### src/rtl/uart_rx_param_if.sv
// Receive-side handshake bundle of uart_rx_param: word, flags, valid/ready and overrun pulse.
// The receiver drives through the master modport, the consumer through the slave modport.
interface uart_rx_param_if #(
    parameter int DATA_BITS = 8
);
    logic [DATA_BITS-1:0] rx_data;
    logic                 rx_valid;
    logic                 rx_ready;
    logic                 parity_err;
    logic                 frame_err;
    logic                 overrun;

    modport master (
        output rx_data,
        output rx_valid,
        output parity_err,
        output frame_err,
        output overrun,
        input  rx_ready
    );

    modport slave (
        input  rx_data,
        input  rx_valid,
        input  parity_err,
        input  frame_err,
        input  overrun,
        output rx_ready
    );
endinterface

### src/rtl/uart_rx_param.sv
// Parameterised UART receiver: 5..8 data bits, optional even/odd parity, 1 or 2 stop bits,
// mid-bit sampling and a one-word valid/ready output holding register with overrun reporting.
module uart_rx_param #(
    parameter int CLK_FRE    = 50,
    parameter int BAUD_RATE  = 115200,
    parameter int DATA_BITS  = 8,
    parameter int PARITY_EN  = 0,
    parameter int PARITY_ODD = 0,
    parameter int STOP_BITS  = 1
) (
    input  logic             clk,
    input  logic             rst,
    input  logic             rx_pin,
    uart_rx_param_if.master  rx_if
);

    localparam int CYCLE = CLK_FRE * 1000000 / BAUD_RATE;
    localparam int CNT_W = ($clog2(CYCLE + 1) > 16) ? $clog2(CYCLE + 1) : 16;
    localparam int BIT_W = $clog2(DATA_BITS);

    localparam logic [CNT_W-1:0] SAMPLE_CNT = CNT_W'(CYCLE / 2 - 1);
    localparam logic [CNT_W-1:0] LAST_CNT   = CNT_W'(CYCLE - 1);
    localparam logic [CNT_W-1:0] CNT_ONE    = {{(CNT_W-1){1'b0}}, 1'b1};
    localparam logic [BIT_W-1:0] LAST_BIT   = BIT_W'(DATA_BITS - 1);
    localparam logic [BIT_W-1:0] BIT_ONE    = {{(BIT_W-1){1'b0}}, 1'b1};
    localparam logic             LAST_STOP  = (STOP_BITS == 2) ? 1'b1 : 1'b0;
    localparam logic             ODD_BIT    = (PARITY_ODD != 0) ? 1'b1 : 1'b0;
    localparam logic             HAS_PARITY = (PARITY_EN != 0) ? 1'b1 : 1'b0;

    localparam logic [2:0] IDLE   = 3'd0;
    localparam logic [2:0] START  = 3'd1;
    localparam logic [2:0] DATA   = 3'd2;
    localparam logic [2:0] PARITY = 3'd3;
    localparam logic [2:0] STOP   = 3'd4;

    // True when the received parity bit does not give the configured overall parity.
    function automatic logic parity_mismatch(input logic [DATA_BITS-1:0] data, input logic pbit);
        return ((^data) ^ pbit) != ODD_BIT;
    endfunction

    logic                 sync1_q, sync1_d;
    logic                 sync2_q, sync2_d;
    logic                 line_prev_q, line_prev_d;
    logic [2:0]           state_q, state_d;
    logic [CNT_W-1:0]     cnt_q, cnt_d;
    logic [BIT_W-1:0]     bit_cnt_q, bit_cnt_d;
    logic                 stop_cnt_q, stop_cnt_d;
    logic [DATA_BITS-1:0] shift_q, shift_d;
    logic                 perr_acc_q, perr_acc_d;
    logic                 ferr_acc_q, ferr_acc_d;
    logic [DATA_BITS-1:0] rx_data_q, rx_data_d;
    logic                 rx_valid_q, rx_valid_d;
    logic                 parity_err_q, parity_err_d;
    logic                 frame_err_q, frame_err_d;
    logic                 overrun_q, overrun_d;

    logic                 fall_s;
    logic                 at_sample_s;
    logic                 at_last_s;
    logic                 frame_done_s;

    assign fall_s      = line_prev_q & ~sync2_q;
    assign at_sample_s = (cnt_q == SAMPLE_CNT);
    assign at_last_s   = (cnt_q == LAST_CNT);

    // Frame sequencer: synchronizer, baud counter, bit counters and sample accumulation.
    always_comb begin
        sync1_d      = rx_pin;
        sync2_d      = sync1_q;
        line_prev_d  = sync2_q;
        state_d      = state_q;
        cnt_d        = cnt_q;
        bit_cnt_d    = bit_cnt_q;
        stop_cnt_d   = stop_cnt_q;
        shift_d      = shift_q;
        perr_acc_d   = perr_acc_q;
        ferr_acc_d   = ferr_acc_q;
        frame_done_s = 1'b0;
        case (state_q)
            IDLE: begin
                cnt_d      = '0;
                bit_cnt_d  = '0;
                stop_cnt_d = 1'b0;
                perr_acc_d = 1'b0;
                ferr_acc_d = 1'b0;
                if (fall_s) begin
                    state_d = START;
                end else begin
                    state_d = IDLE;
                end
            end
            START: begin
                // A line already back high at mid start bit is noise, not a frame.
                if (at_sample_s && sync2_q) begin
                    state_d = IDLE;
                    cnt_d   = '0;
                end else if (at_last_s) begin
                    state_d = DATA;
                    cnt_d   = '0;
                end else begin
                    cnt_d = cnt_q + CNT_ONE;
                end
            end
            DATA: begin
                // LSB arrives first, so shifting in from the top leaves bit 0 at the bottom.
                if (at_sample_s) begin
                    shift_d = {sync2_q, shift_q[DATA_BITS-1:1]};
                end else begin
                    shift_d = shift_q;
                end
                if (at_last_s) begin
                    cnt_d = '0;
                    if (bit_cnt_q == LAST_BIT) begin
                        bit_cnt_d  = '0;
                        stop_cnt_d = 1'b0;
                        state_d    = HAS_PARITY ? PARITY : STOP;
                    end else begin
                        bit_cnt_d = bit_cnt_q + BIT_ONE;
                    end
                end else begin
                    cnt_d = cnt_q + CNT_ONE;
                end
            end
            PARITY: begin
                if (at_sample_s) begin
                    perr_acc_d = parity_mismatch(shift_q, sync2_q);
                end else begin
                    perr_acc_d = perr_acc_q;
                end
                if (at_last_s) begin
                    cnt_d      = '0;
                    stop_cnt_d = 1'b0;
                    state_d    = STOP;
                end else begin
                    cnt_d = cnt_q + CNT_ONE;
                end
            end
            STOP: begin
                if (at_sample_s) begin
                    if (!sync2_q) begin
                        ferr_acc_d = 1'b1;
                    end else begin
                        ferr_acc_d = ferr_acc_q;
                    end
                    // Finish at mid last stop bit so a back-to-back start edge is not missed.
                    if (stop_cnt_q == LAST_STOP) begin
                        frame_done_s = 1'b1;
                        state_d      = IDLE;
                        cnt_d        = '0;
                    end else begin
                        cnt_d = cnt_q + CNT_ONE;
                    end
                end else if (at_last_s) begin
                    stop_cnt_d = ~stop_cnt_q;
                    cnt_d      = '0;
                end else begin
                    cnt_d = cnt_q + CNT_ONE;
                end
            end
            default: begin
                state_d = IDLE;
                cnt_d   = '0;
            end
        endcase
    end

    // Output holding register: load on completion unless a held word is still unaccepted.
    always_comb begin
        rx_data_d    = rx_data_q;
        parity_err_d = parity_err_q;
        frame_err_d  = frame_err_q;
        rx_valid_d   = rx_valid_q;
        overrun_d    = 1'b0;
        if (frame_done_s) begin
            if (!rx_valid_q || rx_if.rx_ready) begin
                rx_data_d    = shift_q;
                parity_err_d = perr_acc_q;
                frame_err_d  = ferr_acc_q | ~sync2_q;
                rx_valid_d   = 1'b1;
            end else begin
                overrun_d = 1'b1;
            end
        end else if (rx_valid_q && rx_if.rx_ready) begin
            rx_valid_d = 1'b0;
        end else begin
            rx_valid_d = rx_valid_q;
        end
    end

    // State and output registers with synchronous reset.
    always_ff @(posedge clk) begin
        if (rst) begin
            sync1_q      <= 1'b1;
            sync2_q      <= 1'b1;
            line_prev_q  <= 1'b1;
            state_q      <= IDLE;
            cnt_q        <= '0;
            bit_cnt_q    <= '0;
            stop_cnt_q   <= 1'b0;
            shift_q      <= '0;
            perr_acc_q   <= 1'b0;
            ferr_acc_q   <= 1'b0;
            rx_data_q    <= '0;
            rx_valid_q   <= 1'b0;
            parity_err_q <= 1'b0;
            frame_err_q  <= 1'b0;
            overrun_q    <= 1'b0;
        end else begin
            sync1_q      <= sync1_d;
            sync2_q      <= sync2_d;
            line_prev_q  <= line_prev_d;
            state_q      <= state_d;
            cnt_q        <= cnt_d;
            bit_cnt_q    <= bit_cnt_d;
            stop_cnt_q   <= stop_cnt_d;
            shift_q      <= shift_d;
            perr_acc_q   <= perr_acc_d;
            ferr_acc_q   <= ferr_acc_d;
            rx_data_q    <= rx_data_d;
            rx_valid_q   <= rx_valid_d;
            parity_err_q <= parity_err_d;
            frame_err_q  <= frame_err_d;
            overrun_q    <= overrun_d;
        end
    end

    assign rx_if.rx_data    = rx_data_q;
    assign rx_if.rx_valid   = rx_valid_q;
    assign rx_if.parity_err = parity_err_q;
    assign rx_if.frame_err  = frame_err_q;
    assign rx_if.overrun    = overrun_q;

endmodule

### src/flat_wrapper.sv
// flat-port wrapper written by rule: the top's interface ports become plain ports
module uart_rx_param_flat 
#(
    parameter int CLK_FRE    = 50,
    parameter int BAUD_RATE  = 115200,
    parameter int DATA_BITS  = 8,
    parameter int PARITY_EN  = 0,
    parameter int PARITY_ODD = 0,
    parameter int STOP_BITS  = 1
)
  (clk, rst, rx_pin, rx_if_rx_data, rx_if_rx_valid, rx_if_parity_err, rx_if_frame_err, rx_if_overrun, rx_if_rx_ready);
  uart_rx_param_if #(.DATA_BITS(DATA_BITS)) rx_if_i ();
  input  logic clk;
  input  logic rst;
  input  logic rx_pin;
  output wire logic [$bits(rx_if_i.rx_data)-1:0] rx_if_rx_data;
  output wire logic [$bits(rx_if_i.rx_valid)-1:0] rx_if_rx_valid;
  output wire logic [$bits(rx_if_i.parity_err)-1:0] rx_if_parity_err;
  output wire logic [$bits(rx_if_i.frame_err)-1:0] rx_if_frame_err;
  output wire logic [$bits(rx_if_i.overrun)-1:0] rx_if_overrun;
  input wire logic [$bits(rx_if_i.rx_ready)-1:0] rx_if_rx_ready;
  assign rx_if_rx_data = rx_if_i.rx_data;
  assign rx_if_rx_valid = rx_if_i.rx_valid;
  assign rx_if_parity_err = rx_if_i.parity_err;
  assign rx_if_frame_err = rx_if_i.frame_err;
  assign rx_if_overrun = rx_if_i.overrun;
  assign rx_if_i.rx_ready = rx_if_rx_ready;
  uart_rx_param #(.CLK_FRE(CLK_FRE), .BAUD_RATE(BAUD_RATE), .DATA_BITS(DATA_BITS), .PARITY_EN(PARITY_EN), .PARITY_ODD(PARITY_ODD), .STOP_BITS(STOP_BITS)) u_core (.clk(clk), .rst(rst), .rx_pin(rx_pin), .rx_if(rx_if_i));
endmodule
### config.mk
export PLATFORM = ihp-sg13g2
export DESIGN_NAME = uart_rx_param_flat
export DESIGN_NICKNAME = d
export VERILOG_FILES = /design/src/rtl/uart_rx_param_if.sv /design/src/rtl/uart_rx_param.sv /design/src/flat_wrapper.sv
export SDC_FILE = /design/constraint.sdc
export NUM_CORES = 1
export LEC_CHECK = 0
export BUFFER_PORTS_ARGS = -buffer_cell sg13g2_buf_2
export CORE_AREA = 18 18 154 157
export CTS_CLUSTER_DIAMETER = 200
export CTS_CLUSTER_SIZE = 5
export DETAILED_ROUTE_END_ITERATION = 7
export DIE_AREA = 0 0 172 175
export SETUP_SLACK_MARGIN = 0.2
export SYNTH_ARGS = -nofsm -noshare
export SYNTH_HDL_FRONTEND = slang
export SYNTH_SLANG_ARGS = --single-unit
### constraint.sdc
create_clock -name clk -period 3.75 [get_ports clk]
set_input_delay 0 -clock clk [delete_from_list [all_inputs] [get_ports clk]]
set_output_delay 0 -clock clk [all_outputs]
set_load 0.02 [all_outputs]
### ihp-sg13g2_excerpts/config.mk
# Excerpt of ihp-sg13g2/config.mk
# A value set with ?= is a default, which the design's own settings replace.
export DONT_USE_CELLS += \
sg13g2_lgcp_1 \
sg13g2_sighold \
sg13g2_slgcp_1 \
sg13g2_dfrbp_2
export IO_PLACER_V ?= Metal2
export IO_PLACER_H ?= Metal3
export MIN_ROUTING_LAYER    ?= Metal2
export MAX_ROUTING_LAYER    ?= Metal5
### ihp-sg13g2_excerpts/tech.lef
# Excerpt of ihp-sg13g2/lef/sg13g2_tech.lef
LAYER Metal1
  TYPE ROUTING ;
  DIRECTION HORIZONTAL ;
  PITCH 0.42 ;
  WIDTH 0.16 ;
END Metal1
LAYER Metal2
  TYPE ROUTING ;
  DIRECTION VERTICAL ;
  PITCH 0.48 ;
  WIDTH 0.20 ;
END Metal2
LAYER Metal3
  TYPE ROUTING ;
  DIRECTION HORIZONTAL ;
  PITCH 0.42 ;
  WIDTH 0.20 ;
END Metal3
LAYER Metal4
  TYPE ROUTING ;
  DIRECTION VERTICAL ;
  PITCH 0.48 ;
  WIDTH 0.20 ;
END Metal4
LAYER Metal5
  TYPE ROUTING ;
  DIRECTION HORIZONTAL ;
  PITCH 0.42 ;
  WIDTH 0.20 ;
END Metal5
# Excerpt of ihp-sg13g2/lef/sg13g2_stdcell.lef
SITE CoreSite
  CLASS CORE ;
  SIZE 0.48 BY 3.78 ;
END CoreSite
### ihp-sg13g2_excerpts/setRC.tcl
# Excerpt of ihp-sg13g2/setRC.tcl
# kohm/um and pF/um, for estimates until the routed wires are extracted.
set_layer_rc -layer Metal2 -resistance 2.53519E-03 -capacitance 1.69121E-04
set_layer_rc -layer Metal3 -resistance 1.54329E-03 -capacitance 1.82832E-04
set_layer_rc -layer Metal4 -resistance 6.31424E-04 -capacitance 1.66454E-04
set_layer_rc -layer Metal5 -resistance 6.84051E-04 -capacitance 8.57431E-05
set_wire_rc -signal -resistance 2.07259E-03 -capacitance 1.73072E-04
set_wire_rc -clock -resistance 2.48603E-03 -capacitance 1.44812E-04
### ihp-sg13g2_excerpts/cells.lib
/* An excerpt, not the whole library; the values are those that the flow read. Cells: for some kinds
   of gate, the type with the most instances after synthesis (run 1). It also covers part of the
   worst setup path after synthesis (run 1). Delay tables are given for some arcs of that path, cut
   to the rows and columns near its slews and loads. Of an arc's conditions, only those that set its
   delay on the path are kept. The other tables are samples, cut to their first index points. Other
   cells, attributes and tables are omitted. */
/* ihp-sg13g2/lib/sg13g2_stdcell_typ_1p20V_25C.lib */
library (sg13g2_stdcell_typ_1p20V_25C) {
  delay_model : table_lookup;
  capacitive_load_unit (1,pf);
  leakage_power_unit : "1pW";
  time_unit : "1ns";
  voltage_unit : "1V";
  nom_temperature : 25;
  nom_voltage : 1.2;
  operating_conditions (sg13g2_stdcell_typ_1p20V_25C) {
    process : 1;
    temperature : 25;
    voltage : 1.2;
  }
  power_lut_template (POWER_7x7ds1) {
    variable_1 : input_transition_time;
    variable_2 : total_output_net_capacitance;
  }
  lu_table_template (TIMING_DELAY_7x7ds1) {
    variable_1 : input_net_transition;
    variable_2 : total_output_net_capacitance;
  }
  power_lut_template (passive_POWER_7x1ds1) {
    variable_1 : input_transition_time;
  }
  cell (sg13g2_and2_1) {
    area : 9.072;
    cell_leakage_power : 137.61;
    pin (X) {
      direction : "output";
      function : "(A*B)";
      max_capacitance : 0.3;
      timing () {
        related_pin : "A";
        timing_sense : positive_unate;
        timing_type : combinational;
        cell_rise (TIMING_DELAY_7x7ds1) {
          index_1 ("0.0966, 0.174");
          index_2 ("0.001, 0.0234");
          values ( \
            "0.0984872, 0.168245", \
            "0.119611, 0.190195" \
          );
        }
      }
    }
    pin (A) {
      direction : "input";
      capacitance : 0.00254256;
    }
    pin (B) {
      direction : "input";
      capacitance : 0.00253612;
    }
  }
  cell (sg13g2_buf_4) {
    area : 14.5152;
    pin (X) {
      direction : "output";
      function : "A";
      max_capacitance : 1.2;
      timing () {
        related_pin : "A";
        timing_sense : positive_unate;
        timing_type : combinational;
        cell_fall (TIMING_DELAY_7x7ds1) {
          index_1 ("0.174, 0.3294");
          index_2 ("0.001, 0.0936");
          values ( \
            "0.124525, 0.191821", \
            "0.159644, 0.231784" \
          );
        }
      }
    }
    pin (A) {
      direction : "input";
      capacitance : 0.00370215;
    }
  }
  cell (sg13g2_buf_8) {
    area : 23.5872;
    pin (X) {
      direction : "output";
      function : "A";
      max_capacitance : 2.4;
      timing () {
        related_pin : "A";
        timing_sense : positive_unate;
        timing_type : combinational;
        cell_rise (TIMING_DELAY_7x7ds1) {
          index_1 ("0.0186, 0.0966");
          index_2 ("0.001, 0.1872");
          values ( \
            "0.0558704, 0.128711", \
            "0.0936785, 0.167695" \
          );
        }
      }
    }
    pin (A) {
      direction : "input";
      capacitance : 0.00856578;
    }
  }
  cell (sg13g2_dfrbpq_1) {
    area : 48.9888;
    cell_leakage_power : 510.516;
    pin (Q) {
      direction : "output";
      function : "IQ";
      max_capacitance : 0.3;
      timing () {
        related_pin : "CLK";
        timing_sense : non_unate;
        timing_type : rising_edge;
        cell_fall (TIMING_DELAY_7x7ds1) {
          index_1 ("0.0186, 0.0966, 0.174");
          index_2 ("0.001, 0.0234");
          values ( \
            "0.154285, 0.209118", \
            "0.191894, 0.246853", \
            "0.217177, 0.272107" \
          );
        }
      }
    }
    pin (CLK) {
      direction : "input";
      capacitance : 0.00276968;
      internal_power () {
        rise_power (passive_POWER_7x1ds1) {
          index_1 ("0.0186, 0.0966, 0.174");
          values ( \
            "0.0110468, 0.0106605, 0.0106869" \
          );
        }
      }
    }
    pin (D) {
      direction : "input";
      capacitance : 0.00141962;
    }
    pin (RESET_B) {
      direction : "input";
      capacitance : 0.00508666;
    }
    ff (IQ,IQN) {
      clear : "RESET_B'";
      clocked_on : "CLK";
      next_state : "D";
    }
  }
  cell (sg13g2_mux2_1) {
    area : 18.144;
    cell_leakage_power : 246.339;
    pin (X) {
      direction : "output";
      function : "(!S*A0)+(S*A1)";
      max_capacitance : 0.3;
      timing () {
        related_pin : "S";
        timing_sense : negative_unate;
        timing_type : combinational;
        when : "(A0 * !A1)";
        cell_rise (TIMING_DELAY_7x7ds1) {
          index_1 ("0.0186, 0.0966");
          index_2 ("0.001, 0.0234");
          values ( \
            "0.115562, 0.184804", \
            "0.148863, 0.218209" \
          );
        }
      }
      internal_power () {
        related_pin : "S";
        rise_power (POWER_7x7ds1) {
          index_1 ("0.0186, 0.0966");
          index_2 ("0.001, 0.0234, 0.039");
          values ( \
            "0.00907677, 0.00945737, 0.00948487", \
            "0.00898543, 0.00934673, 0.00940513" \
          );
        }
      }
    }
    pin (A0) {
      direction : "input";
      capacitance : 0.00278055;
    }
    pin (A1) {
      direction : "input";
      capacitance : 0.00288461;
    }
    pin (S) {
      direction : "input";
      capacitance : 0.00505031;
    }
  }
  cell (sg13g2_nand2_1) {
    area : 7.2576;
    cell_leakage_power : 81.2456;
    pin (Y) {
      direction : "output";
      function : "!(A*B)";
      max_capacitance : 0.3;
    }
    pin (A) {
      direction : "input";
      capacitance : 0.00288593;
    }
    pin (B) {
      direction : "input";
      capacitance : 0.00297812;
    }
  }
  cell (sg13g2_nand4_1) {
    area : 10.8864;
    pin (Y) {
      direction : "output";
      function : "!(A*B*C*D)";
      max_capacitance : 0.3;
      timing () {
        related_pin : "B";
        timing_sense : negative_unate;
        timing_type : combinational;
        cell_fall (TIMING_DELAY_7x7ds1) {
          index_1 ("0.0186, 0.0966, 0.174");
          index_2 ("0.001, 0.0234");
          values ( \
            "0.0712232, 0.249198", \
            "0.0971045, 0.281225", \
            "0.115536, 0.311595" \
          );
        }
      }
    }
    pin (A) {
      direction : "input";
      capacitance : 0.00287103;
    }
    pin (B) {
      direction : "input";
      capacitance : 0.00301034;
    }
    pin (C) {
      direction : "input";
      capacitance : 0.00302907;
    }
    pin (D) {
      direction : "input";
      capacitance : 0.00299934;
    }
  }
  cell (sg13g2_nor4_2) {
    area : 21.7728;
    pin (Y) {
      direction : "output";
      function : "!(A+B+C+D)";
      max_capacitance : 0.6;
      timing () {
        related_pin : "A";
        timing_sense : negative_unate;
        timing_type : combinational;
        cell_rise (TIMING_DELAY_7x7ds1) {
          index_1 ("0.0186, 0.0966, 0.174");
          index_2 ("0.001, 0.0468");
          values ( \
            "0.111204, 0.386114", \
            "0.13666, 0.41212", \
            "0.153314, 0.431654" \
          );
        }
      }
    }
    pin (A) {
      direction : "input";
      capacitance : 0.00575888;
    }
    pin (B) {
      direction : "input";
      capacitance : 0.00571716;
    }
    pin (C) {
      direction : "input";
      capacitance : 0.00567206;
    }
    pin (D) {
      direction : "input";
      capacitance : 0.00553397;
    }
  }
}
# Use of the excerpt's cells after synthesis (run 1)
[synth_cells_by_type]
columns = ["cell_type", "n", "area_um2"]
rows = [
  ["dfrbpq_1", 48, 2351.5],
  ["and2_1", 19, 172.4],
  ["mux2_1", 16, 290.3],
  ["nand2_1", 15, 108.9],
  ["nand4_1", 9, 98.0],
  ["nor4_2", 3, 65.3],
  ["buf_4", 3, 43.5],
  ["buf_8", 2, 47.2],
  ["other types (26)", 136, 1373.5],
  ["all cells", 251, 4550.5],
]

# Slew, load and delay along the worst setup path after synthesis (run 1)
# No wires, ideal clock.
[synth_path_start]
path_kind = "register to register"
launch_clk_at_ns = 0.0000
[synth_path_arcs]
columns = ["cell_type", "pins", "edge_in_out", "in_slew_ns", "fanout", "output_load_pF", "cell_delay_ns", "out_arrival_ns"]
rows = [
  ["dfrbpq_1", "CLK to Q", "rise to fall", 0.0000, 5, 0.0198, 0.1913, 0.1913],
  ["nor4_2", "A to Y", "fall to rise", 0.0683, 2, 0.0055, 0.1543, 0.3456],
  ["and2_1", "A to X", "rise to rise", 0.1107, 1, 0.0087, 0.1264, 0.4720],
  ["buf_8", "A to X", "rise to rise", 0.0509, 6, 0.0181, 0.0783, 0.5502],
  ["nand4_1", "B to Y", "rise to fall", 0.0241, 3, 0.0135, 0.1729, 0.7231],
  ["buf_4", "A to X", "fall to fall", 0.2028, 10, 0.0402, 0.1599, 0.8830],
  ["mux2_1", "S to X", "fall to rise", 0.0510, 1, 0.0026, 0.1343, 1.0173],
  ["and2_1", "B to X", "rise to rise", 0.0337, 1, 0.0014, 0.0781, 1.0954],
]
[synth_capture]
t_arrival_ns = 1.0954
required_ns = 3.6340
path_slack_ns = 2.5385

==> impl_metrics.ini, run 1 <==
[global_route]
antenna_found_initial = 0
grt_util_all_layers_pct = 3.21
grt-ovfl-total = 0
grt_pass1_vias = 1826
pin_count_of_the_biggest_net_entering_global_routing = 9
first_pass_grt_wire_length_um = 10800

[synth]
post_synth_num_cell_types = 34
postSynthCellCount = 251
yosysTopAreaCell = dfrbpq_1
synth_top_cell_area_share_pct = 51.7
yosys_register_bits = 48
synth.area.top_cells = dfrbpq_1 (52%), mux2_1 (6.4%), xnor2_1 (4.1%)
synth.yosys.seq_area_share_pct = 51.7
combined_area_of_all_synthesized_cells_um2 = 4550
synth_top_flop_cell = dfrbpq_1
synth.avg_cell_area_um2 = 18.1
synth-warning-count = 1

[run_status]
status = finished clean

[floorplan]
core-area_um2 = 18400
tap-cell-count = 0
num_io_pins = 16
die-area_um2 = 30100
die_height_um = 175
floorplan.die.width_um = 172
initial_utilization_pct = 24.7
row_count = 36

[sta]
finalSetupTns_ps = 0
finalMaxSlewViolations = 0
hold-worst-slack_ps = 56.8
maxClockFrequency_mhz = 599
post-route-min-period_ps = 1670
maxSlewHeadroom_pct = 76.2
final-hold-violation-count = 0
period_share_pct = 44.5
drv_fanout = 0
setup_repair_after_global_routing_missed_its_margin = false
worst-slew-pin-transition_ps = 597
timing.final.setup_violations = 0
fin_skew_ps = 5.28

[detailed_routing]
drt-pass1-iter-count = 4
antenna_violating_nets_post_route = 0
post-route-drc-count = 0
route.vias.total = 1788
dr_wl_metal3_um = 3060
wl_um = 6620
routed-wl-metal4_um = 150
post_drt_via_cell_ratio = 5.57
drt-metal2-wl_um = 3410
wire_per_inst_um = 20.6
drtIter0Drc = 80

[critical_path]
worst_ep_required_time_ps = 3860
timing.critical_path.mode_cell = buf_1
critical_path_buf_inv_count = 2
critical-path-slowest-cell = nand4_1
crit_chain = buf_1, nor2_1, and4_1, nand4_1, buf_1, or2_2, a21oi_1
critical_path_source_type = flop
crit_path_end_kind = flop
setup.worst_path.class = flop to flop
critical_path_peak_fanout = 8
critPathTopFamily = simple AND/OR/NAND/NOR gates
timing.critical_path.arrival_ps = 1770
cp_slowest_stage_delay_ps = 350

[worst_hold_path]
hold_path_class = input pin to flop

[pwr]
ir_worst_vdd_mv = 1.29
seqPwrFrac_pct = 76.2
power.switching_uw = 122
total_leakage_power_uw = 0.845
cellInternalPower_uw = 783
p_per_area_nw_per_um2 = 177
power_frac_comb_pct = 2.1
clkPwrFrac_pct = 21.7
power_switching_share_pct = 13.5

[layout]
layout.cells.most_common_list = dfrbpq_1 (48), tiehi (48), and2_1 (19), mux2_1 (16)
regArea_um2 = 2350
nNetsFinal = 327
fillCellCount = 1264
final_layout_size_suffix_gt1_share_pct = 9.97
syn_to_final_growth_pct = 12.4
diodes = 0
multi_input_combinational_cell_area_um2 = 1990

[placement]
buffer_ports.inserted = 15
place.gp.congestion = 0.457
dpl.hpwl_um = 5080

[clock_tree]
maximum_clock_insertion_buffer_count = 2
cts.root.buffer_cell = buf_4
cts_setup_buffers = 0
cts.sink_count = 48
htree_num_levels = 3
cts_tree = done
clkTransAtPathRegs_ps = 50
clock_latency_ps = 230
cts_made_buffers = 9

[flow_run]
max-cap-violations = 0
-- worst paths after layout --
path	startpoint	to	slack, ps	depth (start not counted)
worst max-delay path	u_core.state_q[1]$_SDFFE_PP0P_	u_core.rx_if.parity_err$_SDFFE_PP0P_	2080	7
worst min-delay path	rst	u_core.state_q[0]$_SDFFE_PP0P_	60	3
worst max register to register	u_core.state_q[1]$_SDFFE_PP0P_	u_core.rx_if.parity_err$_SDFFE_PP0P_	2080	7
worst min register to register	u_core.sync1_q$_SDFF_PP1_	u_core.line_prev_d$_SDFF_PP1_	290	1
-- layer usage --
metal | track usage, % | up-vias | share of wire, %
Metal1 | - | 995 | -
Metal2 | 7.60 | 765 | 51
Metal5 | 0 | - | 0
Metal3 | 5.41 | 28 | 46
Metal4 | 0 | 0 | 2.3
-- registers in the layout (all words and copies together) (netlist names), 3 cells and up --
| register | flops |
|---|---|
| u_core.shift_q | 8 |
| u_core.cnt_q | 16 |
| u_core.state_q | 3 |
| u_core.rx_if.rx_data | 8 |
| u_core.bit_cnt_q | 3 |
-- power by group through the flow --
| stage | registers, uW | logic (uW) | clock network [uW] |
|---|---|---|---|
| 6_report | 690 | 19.2 | 196 |
| 2_1_floorplan | 699 | 13.4 | 0 |
| 5_1_grt | 689 | 22.0 | 225 |
| 3_5_place_dp | 699 | 17.4 | 0 |
| 4_1_cts | 689 | 18.7 | 205 |
| 3_3_place_gp | 699 | 17.1 | 0 |
-- stage by stage --
step | util [%] | instance area (um^2) | worst slack [ps] | power (uW) | cells
CTS | 27.8 | 5110 | 2080 | 913 | 321
global placement | 26.9 | 4950 | 2110 | 716 | 310
finish | 27.8 | 5110 | 2080 | 906 | 321
global route | 27.8 | 5110 | 1920 | 936 | 321
floorplan | - | 4890 | 2540 | 712 | 298
detailed placement | 26.9 | 4950 | 2100 | 717 | 310
-- timing repair --
action	4_1_cts	5_1_grt
gates resized for setup	0	0
endpoints found under the hold margin	3	0
hold buffers	2	0
-- worst reg2reg max path, stage by stage, from the launching register on --
cell	delay (ps)
dfrbpq_1	230
buf_1	140
nor2_1	130
and4_1	190
nand4_1	350
buf_1	260
or2_2	180
a21oi_1	80
-- Yosys cell counts, types with 2 or more instances --
library cell  count
buf_1             7
nand2b_1          5
o21ai_1          14
or4_1             2
xnor2_1          13
mux2_1           16
or2_1             6
nor2_1           13
nand4_1           9
nand2_1          15
dfrbpq_1         48
nand3_1          12
and4_1            3
buf_4             3
mux2_2            2
nor3_1           13
nor2b_1           4
nand3b_1          2
and2_1           19
and3_1            2
inv_1             8
nor4_2            3
buf_8             2
xor2_1           10
a21oi_1          11
-- kinds of logic (layout without fill, tap and decap cells) --
logic type,Yosys count,in the layout,synth area share (%)
xor gates and xnor gates,23,23,7.34
and+or+nand+nor,112,112,23.6
other,1,48,0.159
AOI/OAI and AO/OA,27,27,5.50
muxes,18,18,7.26
buffers and inverters,22,45,4.43
DFF,48,48,51.7
-- cell type report --
| type | count | share of cell area, % |
|---|---|---|
| clock buffers | 9 | 2.56 |
| inverters | 9 | 0.994 |
| multi-input cells | 180 | 38.9 |
| flip-flops and latches | 48 | 46.0 |
| tie cells | 48 | 6.81 |
| repair buffers | 27 | 4.72 |
No activity file was read; power rests on OpenSTA's default activity.
==> run 2, diff against run 1 <==
- clock period: 3.75 -> 1.4 ns (I/O delays scaled with it)
==> run 2 against run 1 <==
  * Sequential power rose to 2.7 times the previous value
  * Worst hold slack improved by 230 ps
  * Wire length rose by 5.3%
  * Via count rose by 6.5%
  * Power rose to 2.7 times the previous value
  * Worst setup slack got worse by 1900 ps
  * Non-clock buffer count rose by 32
  * Die area did not move
  * Utilization rose by 2.0 points
  * Sequential share of layout area fell by 2.7 points
  * Largest cell class unchanged
==> impl_metrics.ini, run 2 (synthesis results as in run 1) <==
[run_status]
status = finished clean

[detailed_routing]
drtIter0Drc = 69
post_drt_via_cell_ratio = 5.39
post-route-drc-count = 0
route.vias.total = 1904
wire_per_inst_um = 19.7
wl_um = 6970
drt-pass1-iter-count = 4
antenna_violating_nets_post_route = 0

[critical_path]
regToRegSetupSlack_ps = 200
ff2ff_path_depth = 7
critical-path-slowest-cell = dfrbpq_1
critical_path_source_type = flop
worst_ep_required_time_ps = 1510
crit-reg2reg-capture = u_core.rx_if.rx_data[2]$_SDFFE_PP0P_
critical_path.startpoint = u_core.state_q[1]$_SDFFE_PP0P_
cp_slowest_stage_delay_ps = 220
critical_path_peak_fanout = 6
crit_path_end_kind = flop
crit_chain = nor2_1, and4_1, nand4_1, buf_2, buf_4, mux2_2, and2_1
setup.worst_path.class = flop to flop
critical_path.reg2reg.startpoint = u_core.state_q[1]$_SDFFE_PP0P_
timing.critical_path.to = u_core.rx_if.rx_data[2]$_SDFFE_PP0P_
timing.critical_path.arrival_ps = 1320

[global_route]
grt_pass1_vias = 1944
grt-ovfl-total = 0
pin_count_of_the_biggest_net_entering_global_routing = 9
first_pass_grt_wire_length_um = 11300
antenna_found_initial = 0
grt_util_all_layers_pct = 3.24

[sta]
final-hold-violation-count = 0
period_share_pct = 85.7
drv_fanout = 0
finalSetupTns_ps = 0
fin_skew_ps = 5.14
maxSlewHeadroom_pct = 88.3
post-route-min-period_ps = 1200
setup_repair_after_global_routing_missed_its_margin = true
worst-slew-pin-transition_ps = 294
finalMaxSlewViolations = 0
timing.final.setup_violations = 0
maxClockFrequency_mhz = 833

[floorplan]
floorplan.die.width_um = 172
tap-cell-count = 0
die-area_um2 = 30100
num_io_pins = 16
row_count = 36
initial_utilization_pct = 24.7
die_height_um = 175
core-area_um2 = 18400

[pwr]
power.total_uw = 2430
p_per_area_nw_per_um2 = 443
ir_worst_vdd_mv = 6.18
total_leakage_power_uw = 0.827

[clock_tree]
cts_made_buffers = 9
cts.root.buffer_cell = buf_4
cts.sink_count = 48
clkTransAtPathRegs_ps = 40
maximum_clock_insertion_buffer_count = 2
htree_num_levels = 3
clock_latency_ps = 230
cts_tree = done

[layout]
nNetsFinal = 359
layout.cells.most_common_list = tiehi (48), dfrbpq_1 (37), buf_1 (26), buf_2 (25), and2_1 (18)
largest_register_ffs = 16
final_layout_size_suffix_gt1_share_pct = 17.6
final_common_cell = tiehi
reg_with_most_ffs = u_core.cnt_q
syn_to_final_growth_pct = 20.4
diodes = 0

[placement]
place.gp.congestion = 0.445
buffer_ports.inserted = 15
dpl.hpwl_um = 5170

[worst_hold_path]
worstHoldPathCells = 1
hold_path_class = flop to flop

[flow_run]
max-cap-violations = 0
==> run 2: cell types whose count changed in the layout (fill, tap and decap cells not counted), moves of 2 or more <==
cell,previous run,this run
dlygate4sd3_1,2,4
buf_1,10,26
buf_2,15,25
buf_4,9,11
dfrbpq_1,48,37
dfrbpq_2,0,11
buf_8,0,2
==> run 2: what timing repair did <==
item / 4_1_cts / 5_1_grt
gates resized for setup: 11 / 13
pin swaps: 11 / 17
endpoints found under the hold margin: 3 / 0
setup endpoints to repair: 30 / 41
setup buffers: 12 / 9
hold buffers: 4 / 0
==> run 2: report_power, final <==
part	total, uW	internal (uW)	switching, uW
Combinational	59.4	20.9	38.4
Sequential	1850	1850	1.69
Clock	518	236	281
Total	2430	2100	321
==> run 2: worst min-delay path by stage <==
| stage | from | end | slack, ps |
|---|---|---|---|
| 6_report | u_core.sync1_q$_SDFF_PP1_ | u_core.line_prev_d$_SDFF_PP1_ | 290 |
| 5_1_grt | u_core.sync1_q$_SDFF_PP1_ | u_core.line_prev_d$_SDFF_PP1_ | 310 |
| 4_1_cts | u_core.sync1_q$_SDFF_PP1_ | u_core.line_prev_d$_SDFF_PP1_ | 290 |
| 3_5_place_dp | rx_pin | u_core.sync1_q$_SDFF_PP1_ | 170 |
| 3_3_place_gp | rx_pin | u_core.sync1_q$_SDFF_PP1_ | 170 |
| 2_1_floorplan | rst | u_core.bit_cnt_q[0]$_SDFFE_PP0P_ | 60 |
==> run 2: layout make-up <==
type / instances / area [um^2]
flip-flops and latches: 48 / 2370
inverters: 9 / 54.4
fillers: 1240 / 12900
repair buffers: 59 / 557
clock buffers: 9 / 131
tie cells: 48 / 348
multi-input cells: 180 / 2020
==> run 2: through the flow <==
step	hold WS (ps)	setup slack (ps)	util (%)	instances	cell area [um^2]
global route	306	92.4	29.7	353	5480
finish	287	200	29.7	353	5480
detailed placement	171	76.2	27.3	319	5030
global placement	174	73.0	27.3	319	5030
CTS	289	179	29.1	344	5360
floorplan	58.7	203	-	298	4890
==> run 2: layer usage <==
| layer | up-vias | wire (um) | GRT usage [%] |
|---|---|---|---|
| Metal1 | 1058 | - | - |
| Metal2 | 818 | 3890 | 8.10 |
| Metal3 | 28 | 3010 | 5.11 |
| Metal4 | 0 | 70 | 0 |
| Metal5 | - | 0 | 0 |
==> run 2: worst max-delay path: cells and delay by family (launching register included) <==
kind,cells,cell delay (ps)
AND/OR/NAND/NOR,4,510
flip-flops,1,220
multiplexers,1,140
buffers and inverters,2,210
